[src/rtl/lv_owt_tx_arb.sv]
// -----------------------------------------------------------------------------
// lv_owt_tx_arb
//
// Arbiter and sequencer for the LV-side one-wire (OWT) transmit channel.
// Three requesters share the serializer: the watchdog ADC refresh, SPI
// register-forward frames and FSM status frames. One winner is granted at a
// time. Its frame is presented to the serializer, and the grant is held until
// the serializer reports the end of the frame or the transmit timer expires.
// The winner then receives a one-cycle ack.
//
// State table
//   state        | meaning
//   -------------+------------------------------------------------------------
//   ST_IDLE      | waiting for a request; data/src hold the last frame
//   ST_LOAD      | frame presented (vld=1), waiting for serializer rdy
//   ST_WAIT_DONE | frame accepted, waiting for the done pulse
//   ST_ACK       | one-cycle ack to the winner (+ tmo_err when timed out)
//
// Ports
//   i_clk, i_rst_n           core clock, async active-low reset
//   i_owt_en                 channel enable; low forces IDLE
//   i_wdg_adc_req / o_wdg_adc_ack   watchdog request (level) / ack pulse
//   i_spi_tx_req, i_spi_tx_data / o_spi_tx_ack   SPI forward request
//   i_fsm_tx_req, i_fsm_tx_data / o_fsm_tx_ack   FSM status request
//   o_owt_tx_vld, o_owt_tx_data, o_owt_tx_src    frame to the serializer
//   i_owt_tx_rdy             serializer accepts on vld & rdy
//   i_owt_tx_done            end-of-frame pulse from the serializer
//   o_owt_tx_tmo_err         one-cycle pulse when a frame timed out
// -----------------------------------------------------------------------------
module lv_owt_tx_arb #(
  parameter int                  REG_AW      = 8,
  parameter int                  REG_DW      = 8,
  parameter logic [2*REG_DW-1:0] WDG_ADC_CMD = 16'hA5C3,
  parameter int                  TX_TMO_CYC  = 4096,
  parameter int                  END_OF_LIST = 1
) (
  input  logic                i_clk,
  input  logic                i_rst_n,
  input  logic                i_owt_en,

  input  logic                i_wdg_adc_req,
  output logic                o_wdg_adc_ack,

  input  logic                i_spi_tx_req,
  input  logic [2*REG_DW-1:0] i_spi_tx_data,
  output logic                o_spi_tx_ack,

  input  logic                i_fsm_tx_req,
  input  logic [2*REG_DW-1:0] i_fsm_tx_data,
  output logic                o_fsm_tx_ack,

  output logic                o_owt_tx_vld,
  output logic [2*REG_DW-1:0] o_owt_tx_data,
  output logic [1:0]          o_owt_tx_src,
  input  logic                i_owt_tx_rdy,
  input  logic                i_owt_tx_done,
  output logic                o_owt_tx_tmo_err
);

  localparam int FW    = 2 * REG_DW;
  localparam int CNT_W = (TX_TMO_CYC > 2) ? $clog2(TX_TMO_CYC) : 1;

  // The timer is a down-counter loaded on entry to LOAD; reaching zero marks
  // the last cycle before the timeout, TX_TMO_CYC-1 cycles after the load.
  localparam logic [CNT_W-1:0] TMO_LOAD = CNT_W'(TX_TMO_CYC - 1);

  localparam logic [1:0] SRC_WDG = 2'd0;
  localparam logic [1:0] SRC_SPI = 2'd1;
  localparam logic [1:0] SRC_FSM = 2'd2;

  typedef enum logic [1:0] {
    ST_IDLE      = 2'd0,
    ST_LOAD      = 2'd1,
    ST_WAIT_DONE = 2'd2,
    ST_ACK       = 2'd3
  } state_t;

  state_t           state;
  logic             rr_last;     // 0: spi granted last, 1: fsm granted last
  logic [CNT_W-1:0] tmo_cnt;

  logic             any_req;
  logic [1:0]       grant_src;
  logic [FW-1:0]    grant_data;
  logic             tmo_hit;

  // Parameters kept for interface compatibility; not used by the logic.
  logic unused_params;
  assign unused_params = (REG_AW != 0) ^ (END_OF_LIST != 0);

  assign any_req = i_wdg_adc_req | i_spi_tx_req | i_fsm_tx_req;
  assign tmo_hit = (tmo_cnt == '0);

  // Watchdog has strict priority; spi and fsm alternate on a tie, spi wins a
  // tie when fsm was the last of the two to be granted.
  always_comb begin
    grant_src  = SRC_WDG;
    grant_data = WDG_ADC_CMD;
    if (i_wdg_adc_req) begin
      grant_src  = SRC_WDG;
      grant_data = WDG_ADC_CMD;
    end else if (i_spi_tx_req && (!i_fsm_tx_req || rr_last)) begin
      grant_src  = SRC_SPI;
      grant_data = i_spi_tx_data;
    end else if (i_fsm_tx_req) begin
      grant_src  = SRC_FSM;
      grant_data = i_fsm_tx_data;
    end
  end

  always_ff @(posedge i_clk or negedge i_rst_n) begin
    if (!i_rst_n) begin
      state            <= ST_IDLE;
      rr_last          <= 1'b1;
      tmo_cnt          <= '0;
      o_owt_tx_vld     <= 1'b0;
      o_owt_tx_data    <= '0;
      o_owt_tx_src     <= SRC_WDG;
      o_wdg_adc_ack    <= 1'b0;
      o_spi_tx_ack     <= 1'b0;
      o_fsm_tx_ack     <= 1'b0;
      o_owt_tx_tmo_err <= 1'b0;
    end else begin
      // Pulses default low; they are raised only on entry to ACK.
      o_wdg_adc_ack    <= 1'b0;
      o_spi_tx_ack     <= 1'b0;
      o_fsm_tx_ack     <= 1'b0;
      o_owt_tx_tmo_err <= 1'b0;

      if (!i_owt_en) begin
        state        <= ST_IDLE;
        o_owt_tx_vld <= 1'b0;
        tmo_cnt      <= '0;
      end else begin
        case (state)
          ST_IDLE: begin
            if (any_req) begin
              state         <= ST_LOAD;
              o_owt_tx_vld  <= 1'b1;
              o_owt_tx_data <= grant_data;
              o_owt_tx_src  <= grant_src;
              tmo_cnt       <= TMO_LOAD;
              if (grant_src != SRC_WDG) begin
                rr_last <= (grant_src == SRC_FSM);
              end
            end
          end

          // done is not meaningful before the frame was accepted.
          ST_LOAD: begin
            if (tmo_hit) begin
              state            <= ST_ACK;
              o_owt_tx_vld     <= 1'b0;
              o_owt_tx_tmo_err <= 1'b1;
              o_wdg_adc_ack    <= (o_owt_tx_src == SRC_WDG);
              o_spi_tx_ack     <= (o_owt_tx_src == SRC_SPI);
              o_fsm_tx_ack     <= (o_owt_tx_src == SRC_FSM);
            end else begin
              tmo_cnt <= tmo_cnt - 1'b1;
              if (i_owt_tx_rdy) begin
                state        <= ST_WAIT_DONE;
                o_owt_tx_vld <= 1'b0;
              end
            end
          end

          // done takes precedence over a timeout landing in the same cycle.
          ST_WAIT_DONE: begin
            if (i_owt_tx_done || tmo_hit) begin
              state            <= ST_ACK;
              o_owt_tx_tmo_err <= !i_owt_tx_done;
              o_wdg_adc_ack    <= (o_owt_tx_src == SRC_WDG);
              o_spi_tx_ack     <= (o_owt_tx_src == SRC_SPI);
              o_fsm_tx_ack     <= (o_owt_tx_src == SRC_FSM);
            end else begin
              tmo_cnt <= tmo_cnt - 1'b1;
            end
          end

          ST_ACK: begin
            state   <= ST_IDLE;
            tmo_cnt <= '0;
          end

          default: begin
            state        <= ST_IDLE;
            o_owt_tx_vld <= 1'b0;
            tmo_cnt      <= '0;
          end
        endcase
      end
    end
  end

endmodule

[config.mk]
export PLATFORM = asap7
export DESIGN_NAME = lv_owt_tx_arb
export DESIGN_NICKNAME = d
export VERILOG_FILES = /design/src/rtl/lv_owt_tx_arb.sv
export SDC_FILE = /design/constraint.sdc
export NUM_CORES = 1
export LEC_CHECK = 0
export ABC_AREA = 1
export BUFFER_PORTS_ARGS = -buffer_cell BUFx2_ASAP7_75t_R
export CORE_ASPECT_RATIO = 1.5
export CORE_MARGIN = 0.75
export CORE_UTILIZATION = 46
export CORNER = TC
export CTS_CLUSTER_DIAMETER = 5
export DETAILED_ROUTE_END_ITERATION = 16
export PLACE_DENSITY = 0.77
export SETUP_SLACK_MARGIN = 5.0
export SLEW_MARGIN = 20
export SYNTH_ARGS = -nofsm -noshare
export SYNTH_HDL_FRONTEND = slang
export SYNTH_SLANG_ARGS = --single-unit
[constraint.sdc]
# times in ps, capacitances in fF
create_clock -name i_clk -period 349 [get_ports i_clk]
set_input_delay 34.9 -clock i_clk [delete_from_list [all_inputs] [get_ports i_clk]]
set_output_delay 34.9 -clock i_clk [all_outputs]
set_load 0.5 [all_outputs]
After elaboration in Yosys (flattened, before gate mapping). Cells that the tools add are included.

Logic and storage cells: 77. Output and inout port bits: 23. Flip-flop bits (word level): 38.

Add/subtract/negate cells: 1. Bitwise operators: 2. Mux-type cells: 38. Equal/unequal tests: 12. Reductions and logical operators: 14.

Operators by type and width (count): $mux 12 (4); $mux 16 (3); $pmux 12 s4 (1); $mux 1 (16); $mux 2 (8); $logic_not 12->1 (1); $ne 3x3->1 const B (4); $reduce_and 3->1 (4); $sub 12x1->12 const B (1); $pmux 1 s2 (5); $eq 2x2->1 const B (4); $pmux 2 s4 (1); $eq 2x1->1 const B (2); $logic_not 2->1 (2); $ne 4x4->1 const B (1); $reduce_and 4->1 (1); $ne 3x1->1 const B (1); $logic_not 1->1 (2); $logic_or 1x1->1 (2); $or 1x1->1 (2); $reduce_bool 2->1 (1); $logic_and 1x1->1 (1).

Logic depth before layout (Yosys ltp). Gate-level depths: netlist of run 1.

Depth after elaboration: 7. Mapped depth: 9. Depth with buffers taken out: 9.

Worst setup path before layout of run 1. No wires, ideal clock.

Path kind: reg2reg. Start point: register tmo_cnt[0]. End point: register tmo_cnt[0]. Path buffers: 0. Cell stages (with the launch flop): 8. Arrival: 273.6 ps. Clock period less this slack: 301.9 ps. Slack: 47.1 ps. Setup time: 28.3 ps. Path through: DFFASRHQNx1 NAND2x2 NOR2x2 NAND2x2 OAI21x1 AOI21x1 NAND2x2 OAI21x1.

Word-level cells in the longest chain between the ends: 4. Elaborated cells between the ends (all ways): 10. Classes of those cells: add/sub (1); eq/ne (2); mux (4); reduce/logical (3).

RTL lines: start, declared (line 80) `logic [CNT_W-1:0] tmo_cnt;`; start signal, assigned (line 159) `tmo_cnt <= tmo_cnt - 1'b1;`; start signal, assigned (line 176) `tmo_cnt <= tmo_cnt - 1'b1;`; $sub 12x1->12 or $logic_not 12->1 (tied branches) (line 159, 176, 92); $mux 12, or another cell as far along (line 169) `if (i_owt_tx_done || tmo_hit) begin`; $pmux 12 s4 or $ne 3x3->1 (tied branches); $mux 12 or $reduce_and 3->1 (tied branches).

Parallel ways exist; a longest one is shown, timed or not. The select of a mux whose other input is x is not followed. A chain may end at the register's enable or synchronous reset.

Worst setup path after layout of run 1.
Start point: register state[1]. End point: register tmo_cnt[3].

Word-level cells in the longest chain between the ends: 3. Elaborated cells between the ends (all ways): 10. Classes of those cells: eq/ne (6); mux (2); reduce/logical (2).

RTL lines: start, declared (line 78) `state_t state;`; start signal, assigned (line 113) `state <= ST_IDLE;`; start signal, assigned (line 131) `state <= ST_IDLE;`; start signal, assigned (line 138) `state <= ST_LOAD;`; $eq 2x2->1, or another cell as far along (line 135) `case (state)`; $pmux 12 s4 or $ne 3x3->1 (tied branches); $mux 12 or $reduce_and 3->1 (tied branches).

Parallel ways exist; a longest one is shown, timed or not.

==> out/metrics.yaml, run 1 <==
track_usage: 0.0820
cts_buffers: 5
fmax_ghz: 3.12
startpoint_type: "flip-flop"
dieArea_sq_um: 104
synth_seq_cells: 38
fin_nets: 426
drive_above_1_share: 0.328
slew_violations: 0
tns_ps: 0
relSlewSlack: 0.449
synth.distinct_cells: 20
root_buffer: "BUFx2"
critPathMaxStageDelay_ps: 79
cp_num_buf_inv: 1
cts_tree: "built"
grt_max_degree: 39
ys_seq_area_frac: 0.418
synth_xor_area_frac: 0
timing.rr.end: "tmo_cnt[3]"
utilization: 0.607
die_w_microns: 8.57
startpoint: "state[1]"
setup_viol_count_final: 0
status: "completed"
place.gp.congestion: 0.501
portBuffers: 62
synthArstFlopShare: 1.00
vias: 2616
grt_overflow: 0
crit_cells: 7
crit_family: "simple AND/OR/NAND/NOR gates"
core_area_sq_um: 73.9
holdWs_ps: 5.13
viasPerCell: 5.63
clk_latency_ps: 55
worstMarginPinSlew_ps: 176
netlist_instances: 264
leakage_nw: 30.6
syn_area_sq_um: 34.5
skew_ps: 5.75
crit_end: "tmo_cnt[3]"
antennaDiodeCount: 0
finalCritPeriodShare: 0.919
ant_nets: 0
synth_comb_area_leader: "simple AND/OR/NAND/NOR gates"
ctsResizeCount: 0
drt-pass1-iter-count: 2
cts_sinks: 38
cp_data_required_time_ps: 383
area_growth_pct: 30.0
cap_viol_max_count: 0
ys_warn_count: 1
cpMostUsedCell: "NOR2x2"
path_max_fanout: 7
arrival_ps: 355
drt_iter0_markers: 49
synth_compound_area_frac: 0.249
r2r_start: "state[1]"
synth-adder-area-share: 0
power_density_nw_per_um2: 11300
postCtsSetupBuffers: 0
period_needed_ps: 321
rows: 39
end_kind: "flip-flop"
postSynthAreaPerCell_sq_um: 0.131
synth_area_leaders: "DFFASRHQNx1, NAND2x1, OAI21x1"
start_util: 0.466
die_h_microns: 12.1
htree_num_levels: 2
wl_microns: 651
worstPathCellList: "INVx1, NOR2x1, NOR2x2, NOR2x2, AOI21x1, NAND2x2, OAI21x1"
hold_path.class: "input port to flip-flop"
netlist.area_leader.share: 0.418
synth_flop_cell: "DFFASRHQNx1"
grt_pass1_wl_microns: 1120
drcViolationCount: 0
hpwl_microns: 517
avgRoutedWirePerCell_microns: 1.40
grt_pass1_vias: 2714
hold_viol_final: 0
ir_drop_mv: 2.82
synth_top_cell_by_area: "DFFASRHQNx1"
num_io_pins: 63
clockBufferDepth: 2
crit_path_top_delay_cell: "DFFASRHQNx1"
r2r_slack_ps: 28
rsz0062_at_grt: "no"
crit_type: "flip-flop to flip-flop"
yosys.area_share.simple: 0.263
path_clk_slew_ps: 34
r2r_cells: 7
[how the worst min path moves through the flow]
stage | to | start | cells after the start
final | o_owt_tx_tmo_err | i_owt_tx_done | 4
after detailed placement | o_owt_tx_data[2] | i_spi_tx_data[2] | 3
after global routing | o_owt_tx_tmo_err | i_owt_tx_done | 4
after global placement | o_owt_tx_data[2] | i_spi_tx_data[2] | 3
after floorplan | rr_last | i_rst_n | 0
after CTS | o_owt_tx_tmo_err | i_owt_tx_done | 4
[worst min-delay path, delay by kind of cell]
family	cells	cell delay, ps
buffers and inverters	2	24
and+or+nand+nor	2	20
[layout by cell type (no fill, tap or decap)]
cell,count
AND2x2,18
AND3x1,9
AND4x1,1
AND4x2,1
AO21x1,14
AOI21x1,18
AOI22x1,10
BUFx10,1
BUFx2,84
BUFx3,3
DFFASRHQNx1,38
INVx1,49
INVx5,1
NAND2x1,33
NAND2x2,4
NAND3x1,2
NOR2x1,21
NOR2x2,3
OA21x2,12
OAI21x1,22
OR3x1,5
TIEHIx1,38
[flip-flops by register name (all words and copies together) (netlist names)]
signal and count:
o_owt_tx_vld 1, o_owt_tx_src 2, o_wdg_adc_ack 1, o_fsm_tx_ack 1, tmo_cnt 12, o_owt_tx_data 16
o_owt_tx_tmo_err 1, o_spi_tx_ack 1, rr_last 1, state 2
[logic make-up (layout without fill, tap and decap cells)]
kind of cell,count (synthesis),after routing
compound gates,76,76
simple gates,97,97
flops,38,38
other cells,1,38
buf+inv,52,138
[final cells by class]
class,count,area [sq um]
Clock inverter,1,0.102
Multi-Input combinational cell,173,17.7
Tie cell,38,1.66
Inverter,49,2.14
Tap cell,78,2.27
Timing Repair Buffer,81,5.95
Clock buffer,7,0.642
Fill cell,391,29.1
Sequential cell,38,14.4
[what timing repair did]
item | CTS | global route
endpoints found under the hold margin | 14 | 0
setup endpoints to repair | 0 | 0
hold buffers | 16 | 0
[stage by stage]
step	setup slack, ps	instances	cell area [sq um]	total power [mW]
final	28.2	465	44.8	0.508
after floorplan	47.1	301	36.1	0.378
after CTS	27.4	465	44.8	0.510
after detailed placement	30.6	441	42.9	0.432
after global placement	37.0	441	42.9	0.430
after global routing	13.1	465	44.8	0.529
[routing by layer]
metal,up-vias,track usage,wire (microns)
M1,1050,-,-
M2,1393,0.149,211
M3,134,0.191,372
M4,39,0.0284,41
M5,0,0.0267,25
M6,0,0,0
M7,-,0,0
[cell usage after synthesis (2+ instances only)]
library cell and instances:
NOR2x2 3, INVx1 49, BUFx2 2, NAND2x1 33, AO21x1 14, NAND2x2 4
OA21x2 12, OAI21x1 22, AND2x2 18, OR3x1 5, NAND3x1 2, NOR2x1 21
AOI21x1 18, DFFASRHQNx1 38, AND3x1 9, AOI22x1 10
[power by group]
part / switching, mW / internal, mW
registers: 0.0322 / 0.161
clock network: 0.0440 / 0.0311
logic: 0.137 / 0.104
total: 0.213 / 0.296
Power figures use the tool's default switching activity.
==> run 2: changes to the inputs <==
--- a/config.mk
+++ b/config.mk
@@ -14,8 +14,8 @@
 export CTS_CLUSTER_DIAMETER = 5
 export DETAILED_ROUTE_END_ITERATION = 16
 export PLACE_DENSITY = 0.77
-export SETUP_SLACK_MARGIN = 5.0
-export SLEW_MARGIN = 20
+export SETUP_SLACK_MARGIN = 30.0
+export SLEW_MARGIN = 40
 export SYNTH_ARGS = -nofsm -noshare
 export SYNTH_HDL_FRONTEND = slang
 export SYNTH_SLANG_ARGS = --single-unit
==> run 2 against run 1 <==
Final area up 2.2%. Worst setup slack better by 15 ps. Wire length up 0.46%. Utilization up 1.4 points. Sequential share of layout area down 0.71 points. Clock power about the same. Critical endpoint is now tmo_cnt[7]. First-iteration DRC count down 4.1%. Critical path depth up 1. Via count up 1.8%. Combinational power up 2%. Flip-flop and latch count unchanged. Count of clock-buffer cells in the layout unchanged.
==> out/metrics.yaml, run 2 (synthesis gave the netlist of run 1 again) <==
wl_microns: 654  # +0.46%
fmax_ghz: 3.27  # +4.9%
portBuffers: 62  # unchanged
largest_register: "o_owt_tx_data"
crit_type: "flip-flop to flip-flop"
layout_commonest_cell: "BUFx2"
grt_pass1_vias: 2722  # +0.29%
setup_viol_count_final: 0  # unchanged
startpoint: "state[1]"
period_needed_ps: 306  # -15.1 ps
fin_area_sq_um: 45.8  # +2.2%
startpoint_type: "flip-flop"
rsz0062_at_grt: "no"
cts_sinks: 38  # unchanged
antennaDiodeCount: 0  # unchanged
relSlewSlack: 0.662  # +0.214
ctsResizeCount: 0  # unchanged
num_io_pins: 63  # unchanged
worstMarginPinSlew_ps: 108  # -68.3 ps
largest_reg_flops: 16  # unchanged
status: "completed"
grt_overflow: 0  # unchanged
cts_buffers: 5  # unchanged
area_growth_pct: 32.9
mostFrequentLayoutCells: "BUFx2, INVx1, DFFASRHQNx1, TIEHIx1, NAND2x1"
clockBufferDepth: 2  # unchanged
grt_max_degree: 39  # unchanged
power_density_nw_per_um2: 11200  # -1.5%
clk_latency_ps: 55  # about the same
top_regs: "o_owt_tx_data (16), tmo_cnt (12)"
placed_area_sq_um: 42.9  # unchanged
place.gp.congestion: 0.501  # unchanged
root_buffer: "BUFx2"
drive_above_1_share: 0.342  # +0.0136
hold_viol_final: 0  # unchanged
drt-pass1-iter-count: 2  # unchanged
vias: 2664  # +1.8%
cts_tree: "built"
hp-start: "i_owt_tx_done"
hpwl_microns: 517  # unchanged
end_kind: "flip-flop"
path_max_fanout: 6  # -1
ant_nets: 0  # unchanged
core_area_sq_um: 73.9  # unchanged
ir_drop_mv: 2.84  # +0.65%
drcViolationCount: 0  # unchanged
grt_pass1_wl_microns: 1120  # +0.18%
holdWs_ps: 5.19  # +0.0638 ps
slew_violations: 0  # unchanged
finalCritPeriodShare: 0.876  # -0.0433
die_w_microns: 8.57  # unchanged
critPathMaxStageDelay_ps: 79  # about the same
cp_data_required_time_ps: 385  # +2 ps
rows: 39  # unchanged
track_usage: 0.0821  # about the same
hold_path.class: "input port to flip-flop"
hold_depth: 4  # unchanged
viasPerCell: 5.63  # +0.11%
skew_ps: 6.07  # +0.321 ps
fin_nets: 434  # +1.9%
dieArea_sq_um: 104  # unchanged
avgRoutedWirePerCell_microns: 1.38  # -1.2%
arrival_ps: 342  # -13 ps
crit_path_top_delay_cell: "DFFASRHQNx1"
cap_viol_max_count: 0  # unchanged
start_util: 0.466  # unchanged
path_clk_slew_ps: 34  # about the same
die_h_microns: 12.1  # unchanged
leakage_nw: 32.3  # +5.5%
r2r_cells: 8  # +1
worstPathCellList: "INVx1, NOR2x1, NOR2x2, NOR2x2, AOI21x1, BUFx3, NAND2x1, NAND2x1"
htree_num_levels: 2  # unchanged
r2r_start: "state[1]"
tns_ps: 0  # unchanged
drt_iter0_markers: 47  # -4.1%
finalPower_uw: 512  # +0.73%
==> run 2: final timing paths <==
check | to | slack [ps]
hold reg to reg | o_owt_tx_data[10] | 57
setup / recovery | tmo_cnt[7] | 43
max in group asynchronous | rr_last | 262
hold / removal | o_owt_tx_tmo_err | 5
setup reg to reg | tmo_cnt[7] | 43
min in group asynchronous | o_owt_tx_data[14] | 13
==> run 2: stage by stage <==
stage / std cells / util / setup slack, ps
6_report: 473 / 0.620 / 43.3
5_1_grt: 473 / 0.620 / 30.2
4_1_cts: 467 / 0.609 / 36.9
3_5_place_dp: 441 / 0.581 / 30.6
3_3_place_gp: 441 / 0.581 / 37.0
2_1_floorplan: 301 / - / 47.1
==> run 2: report_power, final <==
part | internal [mW] | total, mW | switching (mW)
sequential | 0.161 | 0.193 | 0.0322
combinational | 0.107 | 0.244 | 0.137
clock | 0.0311 | 0.0753 | 0.0442
total | 0.299 | 0.512 | 0.213
==> run 2: repair_timing <==
| item | CTS | global route |
|---|---|---|
| hold buffers | 16 | 3 |
| hold endpoints to repair | 14 | 21 |
| setup buffers | 2 | 1 |
| pin swaps | 1 | 1 |
| setup endpoints to repair | 3 | 7 |
==> run 2: worst max-delay path: cells and delay by family, from the launching register on <==
family / cells / cell delay [ps]
buffers and inverters: 2 / 61
flip-flops: 1 / 79
AO/OA/AOI/OAI: 1 / 34
AND/OR/NAND/NOR: 5 / 111
==> run 2: routing by layer <==
layer	GRT usage	vias to the layer above	wire length [microns]
M1	-	1066	-
M2	0.150	1410	211
M3	0.191	147	369
M4	0.0284	41	45
M5	0.0267	0	26
M6	0	0	0
M7	0	-	0
==> run 2: final cells by class <==
class	count	area [sq um]
sequential	38	14.4
timing repair buffer	89	6.95
clock inverter	1	0.102
tap	78	2.27
tie	38	1.66
inverter	49	2.14
clock buffer	7	0.642
multi-input combinational	173	17.7
fill	387	28.1
